### src/rtl/cam_video_pipeline_if.sv
// rtl/cam_video_pipeline_if.sv - camera byte stream in, LCD pixel stream out
interface cam_video_pipeline_if #(
  parameter int IN_W     = 8,
  parameter int H_ACTIVE = 800,
  parameter int V_ACTIVE = 480,
  parameter int R_W      = 5,
  parameter int G_W      = 6,
  parameter int B_W      = 5
);
  localparam int XW = $clog2(H_ACTIVE);
  localparam int YW = $clog2(V_ACTIVE);

  logic [IN_W-1:0] pixdata;
  logic            hsync;
  logic            vsync;
  logic            LCD_DE;
  logic            LCD_HSYNC;
  logic            LCD_VSYNC;
  logic [R_W-1:0]  LCD_R;
  logic [G_W-1:0]  LCD_G;
  logic [B_W-1:0]  LCD_B;
  logic [XW-1:0]   pix_x;
  logic [YW-1:0]   pix_y;

  // camera side: drives the byte stream, observes the LCD stream
  modport master (
    output pixdata, hsync, vsync,
    input  LCD_DE, LCD_HSYNC, LCD_VSYNC, LCD_R, LCD_G, LCD_B, pix_x, pix_y
  );

  // pipeline side: consumes the byte stream, drives the LCD stream
  modport slave (
    input  pixdata, hsync, vsync,
    output LCD_DE, LCD_HSYNC, LCD_VSYNC, LCD_R, LCD_G, LCD_B, pix_x, pix_y
  );
endinterface

### src/rtl/cam_video_pipeline.sv
// rtl/cam_video_pipeline.sv - camera RGB565 capture, mode processing, LCD drive (option: CAM_TEST_PATTERN_EN)
module cam_video_pipeline #(
  parameter int IN_W     = 8,
  parameter int H_ACTIVE = 800,
  parameter int V_ACTIVE = 480,
  parameter int R_W      = 5,
  parameter int G_W      = 6,
  parameter int B_W      = 5,
  parameter int LAT      = 3
) (
  input  logic                 PixelClk,
  input  logic                 reset,
  cam_video_pipeline_if.slave  io,
  input  logic [1:0]           mode,
  input  logic [7:0]           threshold,
`ifdef CAM_TEST_PATTERN_EN
  input  logic                 test_pat,
`endif
  output logic                 frame_done,
  output logic                 ovf
);
  localparam int XW  = $clog2(H_ACTIVE);
  localparam int YW  = $clog2(V_ACTIVE);
  // counters carry one extra bit so they can sit at the limit and flag overflow
  localparam int XCW = XW + 1;
  localparam int YCW = YW + 1;
  // capture and luma stages are fixed; the remaining latency is a plain delay line
  localparam int DL  = LAT - 2;
  localparam logic [XCW-1:0] H_LIM = XCW'(H_ACTIVE);
  localparam logic [YCW-1:0] V_LIM = YCW'(V_ACTIVE);

  typedef enum logic [1:0] {IDLE, WAIT_FRAME, ACTIVE} state_t;

  state_t           state, state_nx;
  logic             frame_start, frame_end;
  logic             vsync_q, hsync_q;
  logic             vs_fall, vs_rise, hs_fall;
  logic [1:0]       mode_l;
  logic [7:0]       thr_l;
  logic             phase;
  logic [7:0]       hi_byte;
  logic [XCW-1:0]   x_cnt;
  logic [YCW-1:0]   y_cnt;
  logic             pix_valid, pix_keep;
  logic [15:0]      src_pix;

  logic             s1_valid;
  logic [15:0]      s1_pix;
  logic [XW-1:0]    s1_x;
  logic [YW-1:0]    s1_y;
  logic [7:0]       r8, g8, b8;
  logic [15:0]      acc;

  logic             s2_valid;
  logic [15:0]      s2_pix;
  logic [15:0]      s2_acc;
  logic [XW-1:0]    s2_x;
  logic [YW-1:0]    s2_y;
  logic [15:0]      proc;
  logic [R_W-1:0]   r_adj;
  logic [G_W-1:0]   g_adj;
  logic [B_W-1:0]   b_adj;

  logic             d_de [DL];
  logic [R_W-1:0]   d_r  [DL];
  logic [G_W-1:0]   d_g  [DL];
  logic [B_W-1:0]   d_b  [DL];
  logic [XW-1:0]    d_x  [DL];
  logic [YW-1:0]    d_y  [DL];
  logic [LAT-1:0]   hs_dly, vs_dly;

`ifdef CAM_TEST_PATTERN_EN
  logic             pat_l;
  logic [2:0]       bar;
  assign bar = 3'((32'(x_cnt) * 8) / H_ACTIVE);
`endif

  assign vs_fall   = vsync_q & ~io.vsync;
  assign vs_rise   = ~vsync_q & io.vsync;
  assign hs_fall   = hsync_q & ~io.hsync;
  assign pix_valid = (state == ACTIVE) && io.hsync && phase;
  assign pix_keep  = pix_valid && (x_cnt < H_LIM) && (y_cnt < V_LIM);

  // frame state register
  always_ff @(posedge PixelClk or posedge reset) begin
    if (reset) state <= IDLE;
    else       state <= state_nx;
  end

  // frame sequencing: capture only between a vsync fall and the next rise
  always_comb begin
    state_nx    = state;
    frame_start = 1'b0;
    frame_end   = 1'b0;
    case (state)
      IDLE:       state_nx = WAIT_FRAME;
      WAIT_FRAME: if (vs_fall) begin
                    state_nx    = ACTIVE;
                    frame_start = 1'b1;
                  end
      ACTIVE:     if (vs_rise) begin
                    state_nx  = WAIT_FRAME;
                    frame_end = 1'b1;
                  end
      default:    state_nx = IDLE;
    endcase
  end

  // byte pairing, per-frame settings, column/row counters and overflow flag
  always_ff @(posedge PixelClk or posedge reset) begin
    if (reset) begin
      vsync_q    <= 1'b0;
      hsync_q    <= 1'b0;
      frame_done <= 1'b0;
      mode_l     <= '0;
      thr_l      <= '0;
      phase      <= 1'b0;
      hi_byte    <= '0;
      x_cnt      <= '0;
      y_cnt      <= '0;
      ovf        <= 1'b0;
`ifdef CAM_TEST_PATTERN_EN
      pat_l      <= 1'b0;
`endif
    end else begin
      vsync_q    <= io.vsync;
      hsync_q    <= io.hsync;
      frame_done <= frame_end;
      if (frame_start) begin
        mode_l <= mode;
        thr_l  <= threshold;
`ifdef CAM_TEST_PATTERN_EN
        pat_l  <= test_pat;
`endif
      end
      if (state != ACTIVE || frame_end || !io.hsync) phase <= 1'b0;
      else                                           phase <= ~phase;
      if (io.hsync && !phase) hi_byte <= io.pixdata[7:0];
      if (state != ACTIVE || frame_end) begin
        x_cnt <= '0;
        y_cnt <= '0;
      end else if (hs_fall) begin
        x_cnt <= '0;
        if (x_cnt != '0 && y_cnt < V_LIM) y_cnt <= y_cnt + YCW'(1);
      end else if (pix_valid && x_cnt < H_LIM) begin
        x_cnt <= x_cnt + XCW'(1);
      end
      if (pix_valid && !pix_keep) ovf <= 1'b1;
    end
  end

  // pixel source: camera pair, or colour bars when the test pattern is latched
  always_comb begin
    src_pix = {hi_byte, io.pixdata[7:0]};
`ifdef CAM_TEST_PATTERN_EN
    if (pat_l) begin
      case (bar)
        3'd0:    src_pix = 16'hFFFF;
        3'd1:    src_pix = 16'hFFE0;
        3'd2:    src_pix = 16'h07FF;
        3'd3:    src_pix = 16'h07E0;
        3'd4:    src_pix = 16'hF81F;
        3'd5:    src_pix = 16'hF800;
        3'd6:    src_pix = 16'h001F;
        default: src_pix = 16'h0000;
      endcase
    end
`endif
  end

  // stage 1: register the assembled pixel and its coordinates
  always_ff @(posedge PixelClk or posedge reset) begin
    if (reset) begin
      s1_valid <= 1'b0;
      s1_pix   <= '0;
      s1_x     <= '0;
      s1_y     <= '0;
    end else begin
      s1_valid <= pix_keep;
      s1_pix   <= src_pix;
      s1_x     <= x_cnt[XW-1:0];
      s1_y     <= y_cnt[YW-1:0];
    end
  end

  // 565 -> 888 by MSB replication, then weighted luma sum (max 65280, fits 16 bits)
  always_comb begin
    r8  = {s1_pix[15:11], s1_pix[15:13]};
    g8  = {s1_pix[10:5],  s1_pix[10:9]};
    b8  = {s1_pix[4:0],   s1_pix[4:2]};
    acc = 16'd77 * {8'd0, r8} + 16'd150 * {8'd0, g8} + 16'd29 * {8'd0, b8};
  end

  // stage 2: register luma accumulator alongside the raw pixel
  always_ff @(posedge PixelClk or posedge reset) begin
    if (reset) begin
      s2_valid <= 1'b0;
      s2_pix   <= '0;
      s2_acc   <= '0;
      s2_x     <= '0;
      s2_y     <= '0;
    end else begin
      s2_valid <= s1_valid;
      s2_pix   <= s1_pix;
      s2_acc   <= acc;
      s2_x     <= s1_x;
      s2_y     <= s1_y;
    end
  end

  // mode select and output width adaptation; Y >= thr is tested as acc >= thr*256
  always_comb begin
    case (mode_l)
      2'd0:    proc = s2_pix;
      2'd1:    proc = {s2_acc[15:11], s2_acc[15:10], s2_acc[15:11]};
      2'd2:    proc = (s2_acc >= {thr_l, 8'h00}) ? 16'hFFFF : 16'h0000;
      default: proc = ~s2_pix;
    endcase
    r_adj = '0;
    g_adj = '0;
    b_adj = '0;
    for (int i = 0; i < R_W; i++) r_adj[R_W-1-i] = proc[15 - (i % 5)];
    for (int i = 0; i < G_W; i++) g_adj[G_W-1-i] = proc[10 - (i % 6)];
    for (int i = 0; i < B_W; i++) b_adj[B_W-1-i] = proc[4 - (i % 5)];
  end

  // output stage plus padding delay; RGB and coordinates are zero outside DE
  always_ff @(posedge PixelClk or posedge reset) begin
    if (reset) begin
      for (int i = 0; i < DL; i++) begin
        d_de[i] <= 1'b0;
        d_r[i]  <= '0;
        d_g[i]  <= '0;
        d_b[i]  <= '0;
        d_x[i]  <= '0;
        d_y[i]  <= '0;
      end
    end else begin
      d_de[0] <= s2_valid;
      d_r[0]  <= s2_valid ? r_adj : '0;
      d_g[0]  <= s2_valid ? g_adj : '0;
      d_b[0]  <= s2_valid ? b_adj : '0;
      d_x[0]  <= s2_valid ? s2_x  : '0;
      d_y[0]  <= s2_valid ? s2_y  : '0;
      for (int i = 1; i < DL; i++) begin
        d_de[i] <= d_de[i-1];
        d_r[i]  <= d_r[i-1];
        d_g[i]  <= d_g[i-1];
        d_b[i]  <= d_b[i-1];
        d_x[i]  <= d_x[i-1];
        d_y[i]  <= d_y[i-1];
      end
    end
  end

  // sync pass-through delayed by the same LAT registers as the data path
  always_ff @(posedge PixelClk or posedge reset) begin
    if (reset) begin
      hs_dly <= '0;
      vs_dly <= '0;
    end else begin
      hs_dly <= {hs_dly[LAT-2:0], io.hsync};
      vs_dly <= {vs_dly[LAT-2:0], io.vsync};
    end
  end

  assign io.LCD_DE    = d_de[DL-1];
  assign io.LCD_R     = d_r[DL-1];
  assign io.LCD_G     = d_g[DL-1];
  assign io.LCD_B     = d_b[DL-1];
  assign io.pix_x     = d_x[DL-1];
  assign io.pix_y     = d_y[DL-1];
  assign io.LCD_HSYNC = hs_dly[LAT-1];
  assign io.LCD_VSYNC = vs_dly[LAT-1];
endmodule

### src/flat_wrapper.sv
// flat-port wrapper written by rule: the top's interface ports become plain ports
module cam_video_pipeline_flat 
#(
  parameter int IN_W     = 8,
  parameter int H_ACTIVE = 800,
  parameter int V_ACTIVE = 480,
  parameter int R_W      = 5,
  parameter int G_W      = 6,
  parameter int B_W      = 5,
  parameter int LAT      = 3
)
  (PixelClk, reset, mode, threshold, frame_done, ovf, io_pixdata, io_hsync, io_vsync, io_LCD_DE, io_LCD_HSYNC, io_LCD_VSYNC, io_LCD_R, io_LCD_G, io_LCD_B, io_pix_x, io_pix_y);
  cam_video_pipeline_if #(.IN_W(IN_W), .H_ACTIVE(H_ACTIVE), .V_ACTIVE(V_ACTIVE), .R_W(R_W), .G_W(G_W), .B_W(B_W)) io_i ();
  input  logic PixelClk;
  input  logic reset;
  input  logic [1:0] mode;
  input  logic [7:0] threshold;
  output logic frame_done;
  output logic ovf;
  input wire logic [$bits(io_i.pixdata)-1:0] io_pixdata;
  input wire logic [$bits(io_i.hsync)-1:0] io_hsync;
  input wire logic [$bits(io_i.vsync)-1:0] io_vsync;
  output wire logic [$bits(io_i.LCD_DE)-1:0] io_LCD_DE;
  output wire logic [$bits(io_i.LCD_HSYNC)-1:0] io_LCD_HSYNC;
  output wire logic [$bits(io_i.LCD_VSYNC)-1:0] io_LCD_VSYNC;
  output wire logic [$bits(io_i.LCD_R)-1:0] io_LCD_R;
  output wire logic [$bits(io_i.LCD_G)-1:0] io_LCD_G;
  output wire logic [$bits(io_i.LCD_B)-1:0] io_LCD_B;
  output wire logic [$bits(io_i.pix_x)-1:0] io_pix_x;
  output wire logic [$bits(io_i.pix_y)-1:0] io_pix_y;
  assign io_i.pixdata = io_pixdata;
  assign io_i.hsync = io_hsync;
  assign io_i.vsync = io_vsync;
  assign io_LCD_DE = io_i.LCD_DE;
  assign io_LCD_HSYNC = io_i.LCD_HSYNC;
  assign io_LCD_VSYNC = io_i.LCD_VSYNC;
  assign io_LCD_R = io_i.LCD_R;
  assign io_LCD_G = io_i.LCD_G;
  assign io_LCD_B = io_i.LCD_B;
  assign io_pix_x = io_i.pix_x;
  assign io_pix_y = io_i.pix_y;
  cam_video_pipeline #(.IN_W(IN_W), .H_ACTIVE(H_ACTIVE), .V_ACTIVE(V_ACTIVE), .R_W(R_W), .G_W(G_W), .B_W(B_W), .LAT(LAT)) u_core (.PixelClk(PixelClk), .reset(reset), .io(io_i), .mode(mode), .threshold(threshold), .frame_done(frame_done), .ovf(ovf));
endmodule
### config.mk
export PLATFORM = asap7
export DESIGN_NAME = cam_video_pipeline_flat
export DESIGN_NICKNAME = d
export VERILOG_FILES = /design/src/rtl/cam_video_pipeline_if.sv /design/src/rtl/cam_video_pipeline.sv /design/src/flat_wrapper.sv
export SDC_FILE = /design/constraint.sdc
export NUM_CORES = 1
export LEC_CHECK = 0
export BUFFER_PORTS_ARGS = -buffer_cell BUFx2_ASAP7_75t_R
export CORE_MARGIN = 1.2
export CORE_UTILIZATION = 55
export CORNER = TC
export CTS_CLUSTER_DIAMETER = 40
export DETAILED_ROUTE_END_ITERATION = 8
export PLACE_DENSITY = 0.79
export SYNTH_ARGS = -nofsm -noshare
export SYNTH_HDL_FRONTEND = slang
export SYNTH_SLANG_ARGS = --single-unit
### constraint.sdc
# times in ps, capacitances in fF
create_clock -name PixelClk -period 1878 [get_ports PixelClk]
set_clock_uncertainty 10 [all_clocks]
set_input_delay 187.8 -clock PixelClk [delete_from_list [all_inputs] [get_ports PixelClk]]
set_output_delay 187.8 -clock PixelClk [all_outputs]
set_load 5 [all_outputs]
==> reports/results.ini, run 1 <==
[status]
status = completed

[worst_setup_path]
r2r-start = u_core.s1_pix[10]$_DFF_PP0_
regToRegSetupSlack_ps = 735
startpoint_type = flop
worstSetupStartpoint = u_core.s1_pix[10]$_DFF_PP0_
required_ps = 1931
cp-endpoint = u_core.s2_acc[15]$_DFF_PP0_
cpPeakStageDelay_ps = 139
reg2reg_depth = 25
critPathArrivalTime_ps = 1196
worst-setup-path-type = flop to flop
critPathMaxFanout = 22
cpMaxStageDelayCell = DFFASRHQNx1
crit_top_cell = FAx1
end_kind = flop
timing.rr.end = u_core.s2_acc[15]$_DFF_PP0_

[sta]
fin_ws_ps = 735
period_needed_ps = 1143
maxSlewViolCount = 0
fin_crit_sh = 0.609
hold_viol = 0
max_clock_freq_ghz = 0.875
setup_viol = 0
finalSetupTns_ps = 0
slew_headroom = 0.218
rsz0062_at_grt = no
worst_pin_slew_ps = 250

[route]
vias_per_cell = 6.39
initialDrtViolationCount = 257
drt-m2-wl_um = 727
wirelength_um = 2060
drc = 0
dr_wl_m3_um = 1080
drt_pass1_iterations = 4
wl_per_cell_um = 1.67
wl_m4_um = 211
drtAntennaViolNets = 0
vias = 7882

[floorplan]
core-area_um2 = 240
initial_utilization = 0.563
die_y_um = 18.1
die_w_um = 18.1
num_rows = 57
dieArea_um2 = 327
ios = 62

[yosys]
ys.flop_type = DFFASRHQNx1
synth.top_cell.area_share = 0.465
ys_seq_elements = 166
synth_area_per_cell_um2 = 0.151
synth_area_leader_cell = DFFASRHQNx1
synth_compound_area_frac = 0.119
synth_comb_area_leader = simple AND/OR/NAND/NOR gates
netlist_area_um2 = 135
synth_seq_area_share = 0.465
postSynth.asyncResetShare = 1.00
synthCells = 895
ys_top_cells_by_area = DFFASRHQNx1, FAx1, XNOR2x2
synth_fa_ha_area_frac = 0.0989
synth.distinct_cells = 37
yosys_warnings = 1
yosys.area_share.xor_xnor = 0.0915
synthSimpleGateAreaFrac = 0.145

[job]
drv_cap = 0

[global_route]
grt_pass1_wl_um = 3500
grt_max_degree = 85
gr-usage-all-layers = 0.0811
overflow = 0
grt_pass1_vias = 7365

[power_and_ir_drop]
combPwrFrac = 0.721
p_sw_mw = 0.293
seq_power_share = 0.155
p_leak_nw = 89.7
peakVddDrop_mv = 3.61
switching_share = 0.420
internal_power_mw = 0.406
power.density_nw_per_um2 = 4570
clockPowerShare = 0.124

[cells_and_area]
syn_to_final_growth_pct = 13.0
final_util = 0.637
layout-drive-gt1-share = 0.254
nNetsFinal = 1182
antenna_cells = 0
fin_cells = 1233
mostFrequentLayoutCell = INVx1
layout_common_cells = INVx1, DFFASRHQNx1, TIEHIx1

[place]
place_ws_ps = 750
gp_congestion = 0.562
dp.cells = 1201
portBuffers = 61
place_hpwl_um = 1560

[cts]
post_cts_resized = 0
ctsHoldBuffers = 0
cts_root_buf = BUFx4
path_clk_slew_ps = 18
clock-sinks = 166
htree_levels = 4
cts_tree = done
clock_latency_ps = 87
cts_setup_buffers = 0
clock_path_buffers = 2
numCtsBuffers = 17

[min_path]
hold_class = flop to flop

-- metal layers --
metal  part of all wire  track usage
M2                 0.35        0.191
M3                 0.52        0.169
M4                 0.10       0.0214
M5                0.022       0.0175
M6                    0            0
M7                    0            0
-- Yosys cell counts, types with 18 or more instances --
cell         number
BUFx2            31
XOR2x2           23
AND2x2           20
FAx1             54
OR3x1            33
NAND2x1          43
OR2x2            18
NOR2x1           61
OA21x2           41
AOI21x1          24
DFFASRHQNx1     166
AND3x1           23
INVx1           184
MAJx2            18
XNOR2x2          52
-- how the worst min path moves through the flow --
stage	start	to	slack [ps]	depth (start not counted)
finish	u_core.s1_x[2]$_DFF_PP0_	u_core.s2_x[2]$_DFF_PP0_	32	1
global route	u_core.s1_y[5]$_DFF_PP0_	u_core.s2_y[5]$_DFF_PP0_	32	1
CTS	u_core.s1_y[0]$_DFF_PP0_	u_core.s2_y[0]$_DFF_PP0_	32	1
detailed placement	u_core.s1_x[2]$_DFF_PP0_	u_core.s2_x[2]$_DFF_PP0_	37	1
global placement	u_core.s1_y[1]$_DFF_PP0_	u_core.s2_y[1]$_DFF_PP0_	37	1
floorplan	u_core.hs_dly[1]$_DFF_PP0_	u_core.hs_dly[2]$_DFF_PP0_	37	1
-- power by group through the flow --
stage / logic, mW / clock network (mW) / registers (mW)
2_1_floorplan: 0.481 / 0 / 0.103
5_1_grt: 0.527 / 0.0906 / 0.109
3_3_place_gp: 0.497 / 0 / 0.110
4_1_cts: 0.504 / 0.0874 / 0.108
6_report: 0.504 / 0.0865 / 0.108
3_5_place_dp: 0.503 / 0 / 0.110
-- stage by stage --
step / total power [mW] / area, um^2 / hold slack [ps]
2_1_floorplan: 0.583 / 143 / 36.6
3_3_place_gp: 0.607 / 148 / 36.7
3_5_place_dp: 0.613 / 148 / 37.2
4_1_cts: 0.700 / 153 / 31.6
5_1_grt: 0.726 / 153 / 31.8
6_report: 0.699 / 153 / 31.6
-- cell type report --
cell class	count	area (um^2)
inverters	186	8.21
tie cells	166	7.26
clock inverters	12	1.36
fillers	1206	87.3
flip-flops and latches	166	62.9
clock buffers	20	3.82
well taps	114	3.32
multi-input cells	506	61.4
repair buffers	63	4.62
-- sequential cells by signal, indices dropped and copies added, names as in the netlist, 8 cells and up --
name	cells
u_core.hi_byte	8
u_core.io.pix_x	10
u_core.s1_pix	16
u_core.io.pix_y	9
u_core.x_cnt	11
u_core.thr_l	8
u_core.s1_x	10
u_core.s1_y	9
u_core.y_cnt	10
u_core.s2_pix	16
u_core.s2_acc	8
u_core.s2_y	9
u_core.s2_x	10
-- worst max-delay path: cells and delay by family, from the launching register on --
kind | cells | cell delay [ps]
adders and majority gates | 13 | 612
DFF | 1 | 139
buffers and inverters | 5 | 135
AOI/OAI and AO/OA | 4 | 102
xor gates and xnor gates | 2 | 77
and+or+nand+nor | 1 | 39
-- cells by family (layout without fill, tap and decap cells) --
logic type | Yosys count | in the layout
buffers and inverters | 222 | 281
AND/OR/NAND/NOR | 219 | 219
flip-flops | 166 | 166
AO/OA/AOI/OAI | 138 | 138
XOR/XNOR | 77 | 77
adder cells (fa/ha/maj) | 72 | 72
other | 1 | 166
(Power assumes the default switching activity.)
==> run 2, diff against run 1 <==
--- a/config.mk
+++ b/config.mk
@@ -5,13 +5,14 @@
 export SDC_FILE = /design/constraint.sdc
 export NUM_CORES = 1
 export LEC_CHECK = 0
+export ABC_AREA = 1
 export BUFFER_PORTS_ARGS = -buffer_cell BUFx2_ASAP7_75t_R
 export CORE_MARGIN = 1.2
 export CORE_UTILIZATION = 55
 export CORNER = TC
 export CTS_CLUSTER_DIAMETER = 40
 export DETAILED_ROUTE_END_ITERATION = 8
-export PLACE_DENSITY = 0.79
+export PLACE_DENSITY = 0.82
 export SYNTH_ARGS = -nofsm -noshare
 export SYNTH_HDL_FRONTEND = slang
 export SYNTH_SLANG_ARGS = --single-unit
==> constraint.sdc (replaced) <==
# times in ps, capacitances in fF
create_clock -name PixelClk -period 925 [get_ports PixelClk]
set_clock_uncertainty 10 [all_clocks]
set_input_delay 92.5 -clock PixelClk [delete_from_list [all_inputs] [get_ports PixelClk]]
set_output_delay 92.5 -clock PixelClk [all_outputs]
set_load 5 [all_outputs]
==> run 2 against run 1 <==
Die area down 1.0%. Count of clock-buffer cells in the layout stayed put. Total power increased by 74%. Critical path depth increased by 3. Critical path type unchanged. Critical endpoint unchanged. Largest cell class unchanged.
==> reports/results.ini, run 2 <==
[floorplan]
die_y_um = 18.0  ; -0.50%
ios = 62  ; unchanged
core-area_um2 = 239  ; -0.69%
dieArea_um2 = 324  ; -1.0%
die_w_um = 18.0  ; -0.50%
initial_utilization = 0.561  ; -0.00262
num_rows = 57  ; unchanged

[yosys]
synthCells = 925  ; +3.4%
synth_area_leader_cell = DFFASRHQNx1
postSynth.asyncResetShare = 1.00  ; unchanged
yosys_warnings = 1  ; unchanged
synth.top_cell.area_share = 0.471  ; +0.00543
netlist_area_um2 = 134  ; -1.2%
synth_fa_ha_area_frac = 0.0863  ; -0.0126
ys_seq_elements = 166  ; unchanged
synth_compound_area_frac = 0.130  ; +0.0113
ys_top_cells_by_area = DFFASRHQNx1, FAx1, INVx1
synth_area_per_cell_um2 = 0.145  ; -4.4%
synth_seq_area_share = 0.471  ; +0.00543
yosys.area_share.xor_xnor = 0.0710  ; -0.0205
synthSimpleGateAreaFrac = 0.146  ; +0.00136
synth_comb_area_leader = simple AND/OR/NAND/NOR gates
yosys.cell_count.top_type = INVx1
synth_common_cells = INVx1, DFFASRHQNx1, NOR2x1, AO21x1, FAx1
ys.flop_type = DFFASRHQNx1
synth.distinct_cells = 39  ; +5.4%

[cells_and_area]
layout_common_cells = INVx1, DFFASRHQNx1, TIEHIx1
mostFrequentLayoutCell = INVx1
finalInstanceArea_um2 = 155  ; +1.3%
final_util = 0.649  ; +0.0126
syn_to_final_growth_pct = 15.8
top_regs = u_core.s1_pix (16), u_core.s2_pix (16), u_core.x_cnt (11)
antenna_cells = 0  ; unchanged
nNetsFinal = 1255  ; +6.2%
layout-drive-gt1-share = 0.225  ; -0.0290

[global_route]
grt_pass1_wl_um = 3370  ; -3.7%
grt_pass1_vias = 7387  ; +0.30%
overflow = 0  ; unchanged
grt_max_degree = 136  ; +60%
gr-usage-all-layers = 0.0782  ; -0.00286

[power_and_ir_drop]
power.density_nw_per_um2 = 7860  ; +72%
peakVddDrop_mv = 6.20  ; +72%
p_leak_nw = 92.7  ; +3.4%
total_power_mw = 1.22  ; +74%

[sta]
fin_ws_ps = 28.3  ; -707 ps
max_clock_freq_ghz = 1.12  ; +27%
rsz0062_at_grt = yes
period_needed_ps = 897  ; -246 ps
holdWs_ps = 8.87  ; -22.8 ps
hold_viol = 0  ; unchanged
fin_crit_sh = 0.969  ; +0.361
worst_pin_slew_ps = 270  ; +19.9 ps
setup_viol = 0  ; unchanged
slew_headroom = 0.156  ; -0.0622
maxSlewViolCount = 0  ; unchanged

[worst_setup_path]
cpMaxStageDelayCell = DFFASRHQNx1
regToRegSetupSlack_ps = 28  ; -707 ps
startpoint_type = flop
end_kind = flop
critPathMaxFanout = 4  ; -82%
critPathArrivalTime_ps = 950  ; -246 ps
reg2reg_depth = 28  ; +12%
worst-setup-path-type = flop to flop
cpPeakStageDelay_ps = 81  ; -58 ps
required_ps = 978  ; -953 ps

[cts]
clock_latency_ps = 85  ; -3 ps
path_clk_slew_ps = 18  ; about the same
htree_levels = 4  ; unchanged
numCtsBuffers = 17  ; unchanged
clock_path_buffers = 2  ; unchanged
clock-sinks = 166  ; unchanged
cts_root_buf = BUFx4
cts_tree = done

[place]
place_ws_ps = 18.3  ; -732 ps
gp_congestion = 0.576  ; +2.5%
placed_cell_area_um2 = 148  ; about the same
portBuffers = 61  ; unchanged
place_hpwl_um = 1540  ; -1.3%

[route]
drt_pass1_iterations = 4  ; unchanged
initialDrtViolationCount = 205  ; -20%
vias_per_cell = 5.95  ; -7.0%
wl_per_cell_um = 1.50  ; -11%
drc = 0  ; unchanged
wl_m4_um = 187  ; -11%
drt-m2-wl_um = 701  ; -3.6%
dr_wl_m3_um = 1040  ; -3.7%
wirelength_um = 1950  ; -5.3%
drtAntennaViolNets = 0  ; unchanged
vias = 7768  ; -1.4%

[job]
drv_cap = 0  ; unchanged

[min_path]
hold_class = input port to async pin

[status]
status = completed

run 2: cell types whose count changed in the layout (fill, tap and decap cells not counted), sizes merged, moves of 32 or more:
cell	delta
BUF	+32
AO21	+38
XNOR2	-43
NOR2	+32
INV	+54
run 2: cells by family (layout without fill, tap and decap cells):
| logic type | Yosys count | count (layout) |
|---|---|---|
| compound gates | 164 | 164 |
| simple gates | 212 | 212 |
| fa+ha+maj | 58 | 58 |
| flops | 166 | 166 |
| buf+inv | 265 | 367 |
| other cells | 1 | 166 |
| xor+xnor | 59 | 59 |
run 2: layout make-up:
class | count | area [um^2]
Sequential cell | 166 | 62.9
Tap cell | 114 | 3.32
Clock inverter | 12 | 1.39
Tie cell | 166 | 7.26
Fill cell | 1150 | 83.6
Multi-Input combinational cell | 493 | 58.1
Inverter | 240 | 10.7
Clock buffer | 20 | 3.72
Timing Repair Buffer | 95 | 7.51
run 2: through the flow:
step                TNS (ps)  instances
finish                     0       1306
global route           -19.5       1306
CTS                        0       1293
detailed placement         0       1253
global placement           0       1253
floorplan                  0       1090
run 2: worst max-delay path: cells and delay by family (launching register included):
family	cells	cell delay [ps]
adder cells (fa/ha/maj)	6	307
AND/OR/NAND/NOR	9	170
buffers and inverters	8	149
XOR/XNOR	2	93
flip-flops	1	81
AO/OA/AOI/OAI	3	61
run 2: path summary, 6_finish.rpt:
kind | startpoint | end
min reg2reg | u_core.s1_x[8]$_DFF_PP0_ | u_core.s2_x[8]$_DFF_PP0_
min in group PixelClk | io_pixdata[2] | u_core.s1_pix[2]$_DFF_PP0_
max reg2reg | u_core.s1_pix[10]$_DFF_PP0_ | u_core.s2_acc[15]$_DFF_PP0_
max in group asynchronous | reset | u_core.s1_pix[6]$_DFF_PP0_
max | u_core.s1_pix[10]$_DFF_PP0_ | u_core.s2_acc[15]$_DFF_PP0_
min | reset | u_core.io.pix_y[1]$_DFF_PP0_
run 2: metal layers:
metal,part of all wire,up-vias,global-route usage
M7,0,-,0
M6,0,0,0
M5,0.013,0,0.0126
M4,0.096,33,0.0221
M3,0.53,379,0.166
M2,0.36,4367,0.181
M1,-,2989,-
run 2: power breakdown:
part           internal (mW)  switching [mW]
clock network         0.0894          0.0841
registers              0.182          0.0228
logic                  0.401           0.438
run 2: timing repair:
action | 4_1_cts | 5_1_grt
hold buffers | 8 | 2
gates resized for setup | 0 | 6
setup buffers | 0 | 11
hold endpoints to repair | 8 | 2
endpoints found under the setup margin | 0 | 2
==> run 3, diff against run 2 <==
--- a/config.mk
+++ b/config.mk
@@ -7,11 +7,11 @@
 export LEC_CHECK = 0
 export ABC_AREA = 1
 export BUFFER_PORTS_ARGS = -buffer_cell BUFx2_ASAP7_75t_R
-export CORE_MARGIN = 1.2
 export CORE_UTILIZATION = 55
 export CORNER = TC
 export CTS_CLUSTER_DIAMETER = 40
 export DETAILED_ROUTE_END_ITERATION = 8
+export MAX_ROUTING_LAYER = M5
 export PLACE_DENSITY = 0.82
 export SYNTH_ARGS = -nofsm -noshare
 export SYNTH_HDL_FRONTEND = slang
==> run 3 against run 2 <==
Combinational power grew 2.7%. First-iteration DRC count shrank 0.49%. Register-to-register slack gained 3 ps. Critical endpoint unchanged. Highest routed layer unchanged.
==> reports/results.ini, run 3 (synthesis results as in run 2) <==
[route]
vias = 7767  ; -0.013%
initialDrtViolationCount = 204  ; -0.49%
wirelength_um = 1980  ; +1.5%
vias_per_cell = 5.89  ; -1.0%
drtAntennaViolNets = 0  ; unchanged
drc = 0  ; unchanged
drt_pass1_iterations = 4  ; unchanged
wl_per_cell_um = 1.50  ; +0.54%

[floorplan]
ios = 62  ; unchanged
die_w_um = 17.6  ; -2.2%
num_rows = 57  ; unchanged
initial_utilization = 0.559  ; -0.00195
die_y_um = 17.6  ; -2.2%
core-area_um2 = 239  ; +0.35%
dieArea_um2 = 309  ; -4.4%

[global_route]
grt_pass1_vias = 7251  ; -1.8%
gr-usage-all-layers = 0.107  ; +0.0291
busiest_layer = M2
grt_pass1_wl_um = 3340  ; -0.92%
grtUsagem4 = 0.0248  ; +0.00275
grt_use_m3 = 0.170  ; +0.00358
m2_usage = 0.194  ; +0.0129
grt_max_degree = 134  ; -1.5%
overflow = 0  ; unchanged

[sta]
worst_pin_slew_ps = 307  ; +37.2 ps
period_needed_ps = 894  ; -3.09 ps
fin_crit_sh = 0.966  ; -0.00334
hold_viol = 0  ; unchanged
setup_viol = 0  ; unchanged
max_clock_freq_ghz = 1.12  ; +0.35%
holdWs_ps = 9.23  ; +0.358 ps
slew_headroom = 0.0396  ; -0.116
maxSlewViolCount = 0  ; unchanged
rsz0062_at_grt = yes

[cts]
cts_tree = done
clock_latency_ps = 87  ; +2 ps
path_clk_slew_ps = 18  ; about the same
clock-sinks = 166  ; unchanged
htree_levels = 4  ; unchanged
cts_root_buf = BUFx4
numCtsBuffers = 17  ; unchanged
clock_path_buffers = 2  ; unchanged

[worst_setup_path]
cpMaxStageDelayCell = DFFASRHQNx1
critPathMaxFanout = 3  ; -1
end_kind = flop
critPathArrivalTime_ps = 946  ; -4 ps
required_ps = 977  ; about the same
cpPeakStageDelay_ps = 73  ; -8 ps
worst-setup-path-type = flop to flop
startpoint_type = flop

[cells_and_area]
layout_common_cells = INVx1, DFFASRHQNx1, TIEHIx1
fillers = 1158  ; +0.70%
layout-drive-gt1-share = 0.233  ; +0.00836
antenna_cells = 0  ; unchanged
final_util = 0.651  ; +0.00164
top_regs = u_core.s1_pix (16), u_core.s2_pix (16), u_core.x_cnt (11)
mostFrequentLayoutCell = INVx1
multiInputGateArea_um2 = 58.1  ; unchanged
nNetsFinal = 1268  ; +1.0%
syn_to_final_growth_pct = 16.5
finalInstanceArea_um2 = 156  ; +0.60%
seq_area_um2 = 62.9  ; unchanged
fin_cells = 1319  ; +1.0%

[place]
place_hpwl_um = 1540  ; about the same
dp.cells = 1252  ; -0.080%
portBuffers = 61  ; unchanged
gp_congestion = 0.607  ; +5.3%
placed_cell_area_um2 = 148  ; about the same

[status]
status = completed

[power_and_ir_drop]
power.density_nw_per_um2 = 7980  ; +1.5%
p_leak_nw = 94.2  ; +1.6%
peakVddDrop_mv = 7.17  ; +16%
total_power_mw = 1.24  ; +2.1%

[job]
drv_cap = 0  ; unchanged

[min_path]
hold_class = input port to async pin

[run 3: what timing repair did]
| item | in CTS | in global routing |
|---|---|---|
| resized for setup | 0 | 5 |
| hold endpoints to repair | 8 | 2 |
| endpoints found under the setup margin | 0 | 2 |
| setup buffers | 0 | 25 |
| hold buffers | 8 | 2 |
[run 3: layer usage]
layer,part of all wire,routed length [um],vias to the layer above
M5,0.015,30,0
M7,0,0,-
M6,0,0,0
M2,0.35,698,4348
M3,0.53,1050,374
M1,-,-,3014
M4,0.10,200,31
[run 3: final timing paths]
check                      slack (ps)                       start  depth (start not counted)                      endpoint
min in group PixelClk              15               io_pixdata[2]                          2    u_core.s1_pix[2]$_DFF_PP0_
setup / recovery                   31  u_core.s1_pix[8]$_DFF_PP0_                         29   u_core.s2_acc[15]$_DFF_PP0_
setup reg to reg                   31  u_core.s1_pix[8]$_DFF_PP0_                         29   u_core.s2_acc[15]$_DFF_PP0_
hold / removal                      9                       reset                          2  u_core.io.pix_y[2]$_DFF_PP0_
max in group asynchronous         726                       reset                          3   u_core.s1_pix[13]$_DFF_PP0_
hold reg to reg                    32    u_core.s1_x[9]$_DFF_PP0_                          1      u_core.s2_x[9]$_DFF_PP0_
[run 3: final cells by class]
cell class                 instances  share of cell area
timing repair buffer             108              0.0551
tie                              166              0.0466
sequential                       166               0.404
tap                              114              0.0213
clock buffer                      20              0.0243
clock inverter                    12             0.00749
multi-input combinational        493               0.373
inverter                         240              0.0685
[run 3: per-stage QoR]
step,setup TNS [ps],setup WS [ps]
2_1_floorplan,0,58.2
3_3_place_gp,0,39.3
3_5_place_dp,0,25.5
4_1_cts,0,17.6
5_1_grt,-21.8,-18.3
6_report,0,31.4
[run 3: worst max-delay path: cells and delay by family (launching register included)]
kind | cells | cell delay, ps
fa+ha+maj | 6 | 306
simple gates | 10 | 196
buf+inv | 8 | 164
compound gates | 4 | 76
flops | 1 | 73
xor+xnor | 1 | 41
[run 3: report_power, final]
group | internal, mW | leakage, nW | total, mW | switching [mW]
clock network | 0.0910 | 7.01 | 0.176 | 0.0847
logic | 0.421 | 61.5 | 0.862 | 0.441
registers | 0.182 | 25.7 | 0.205 | 0.0228
total | 0.694 | 94.2 | 1.24 | 0.548
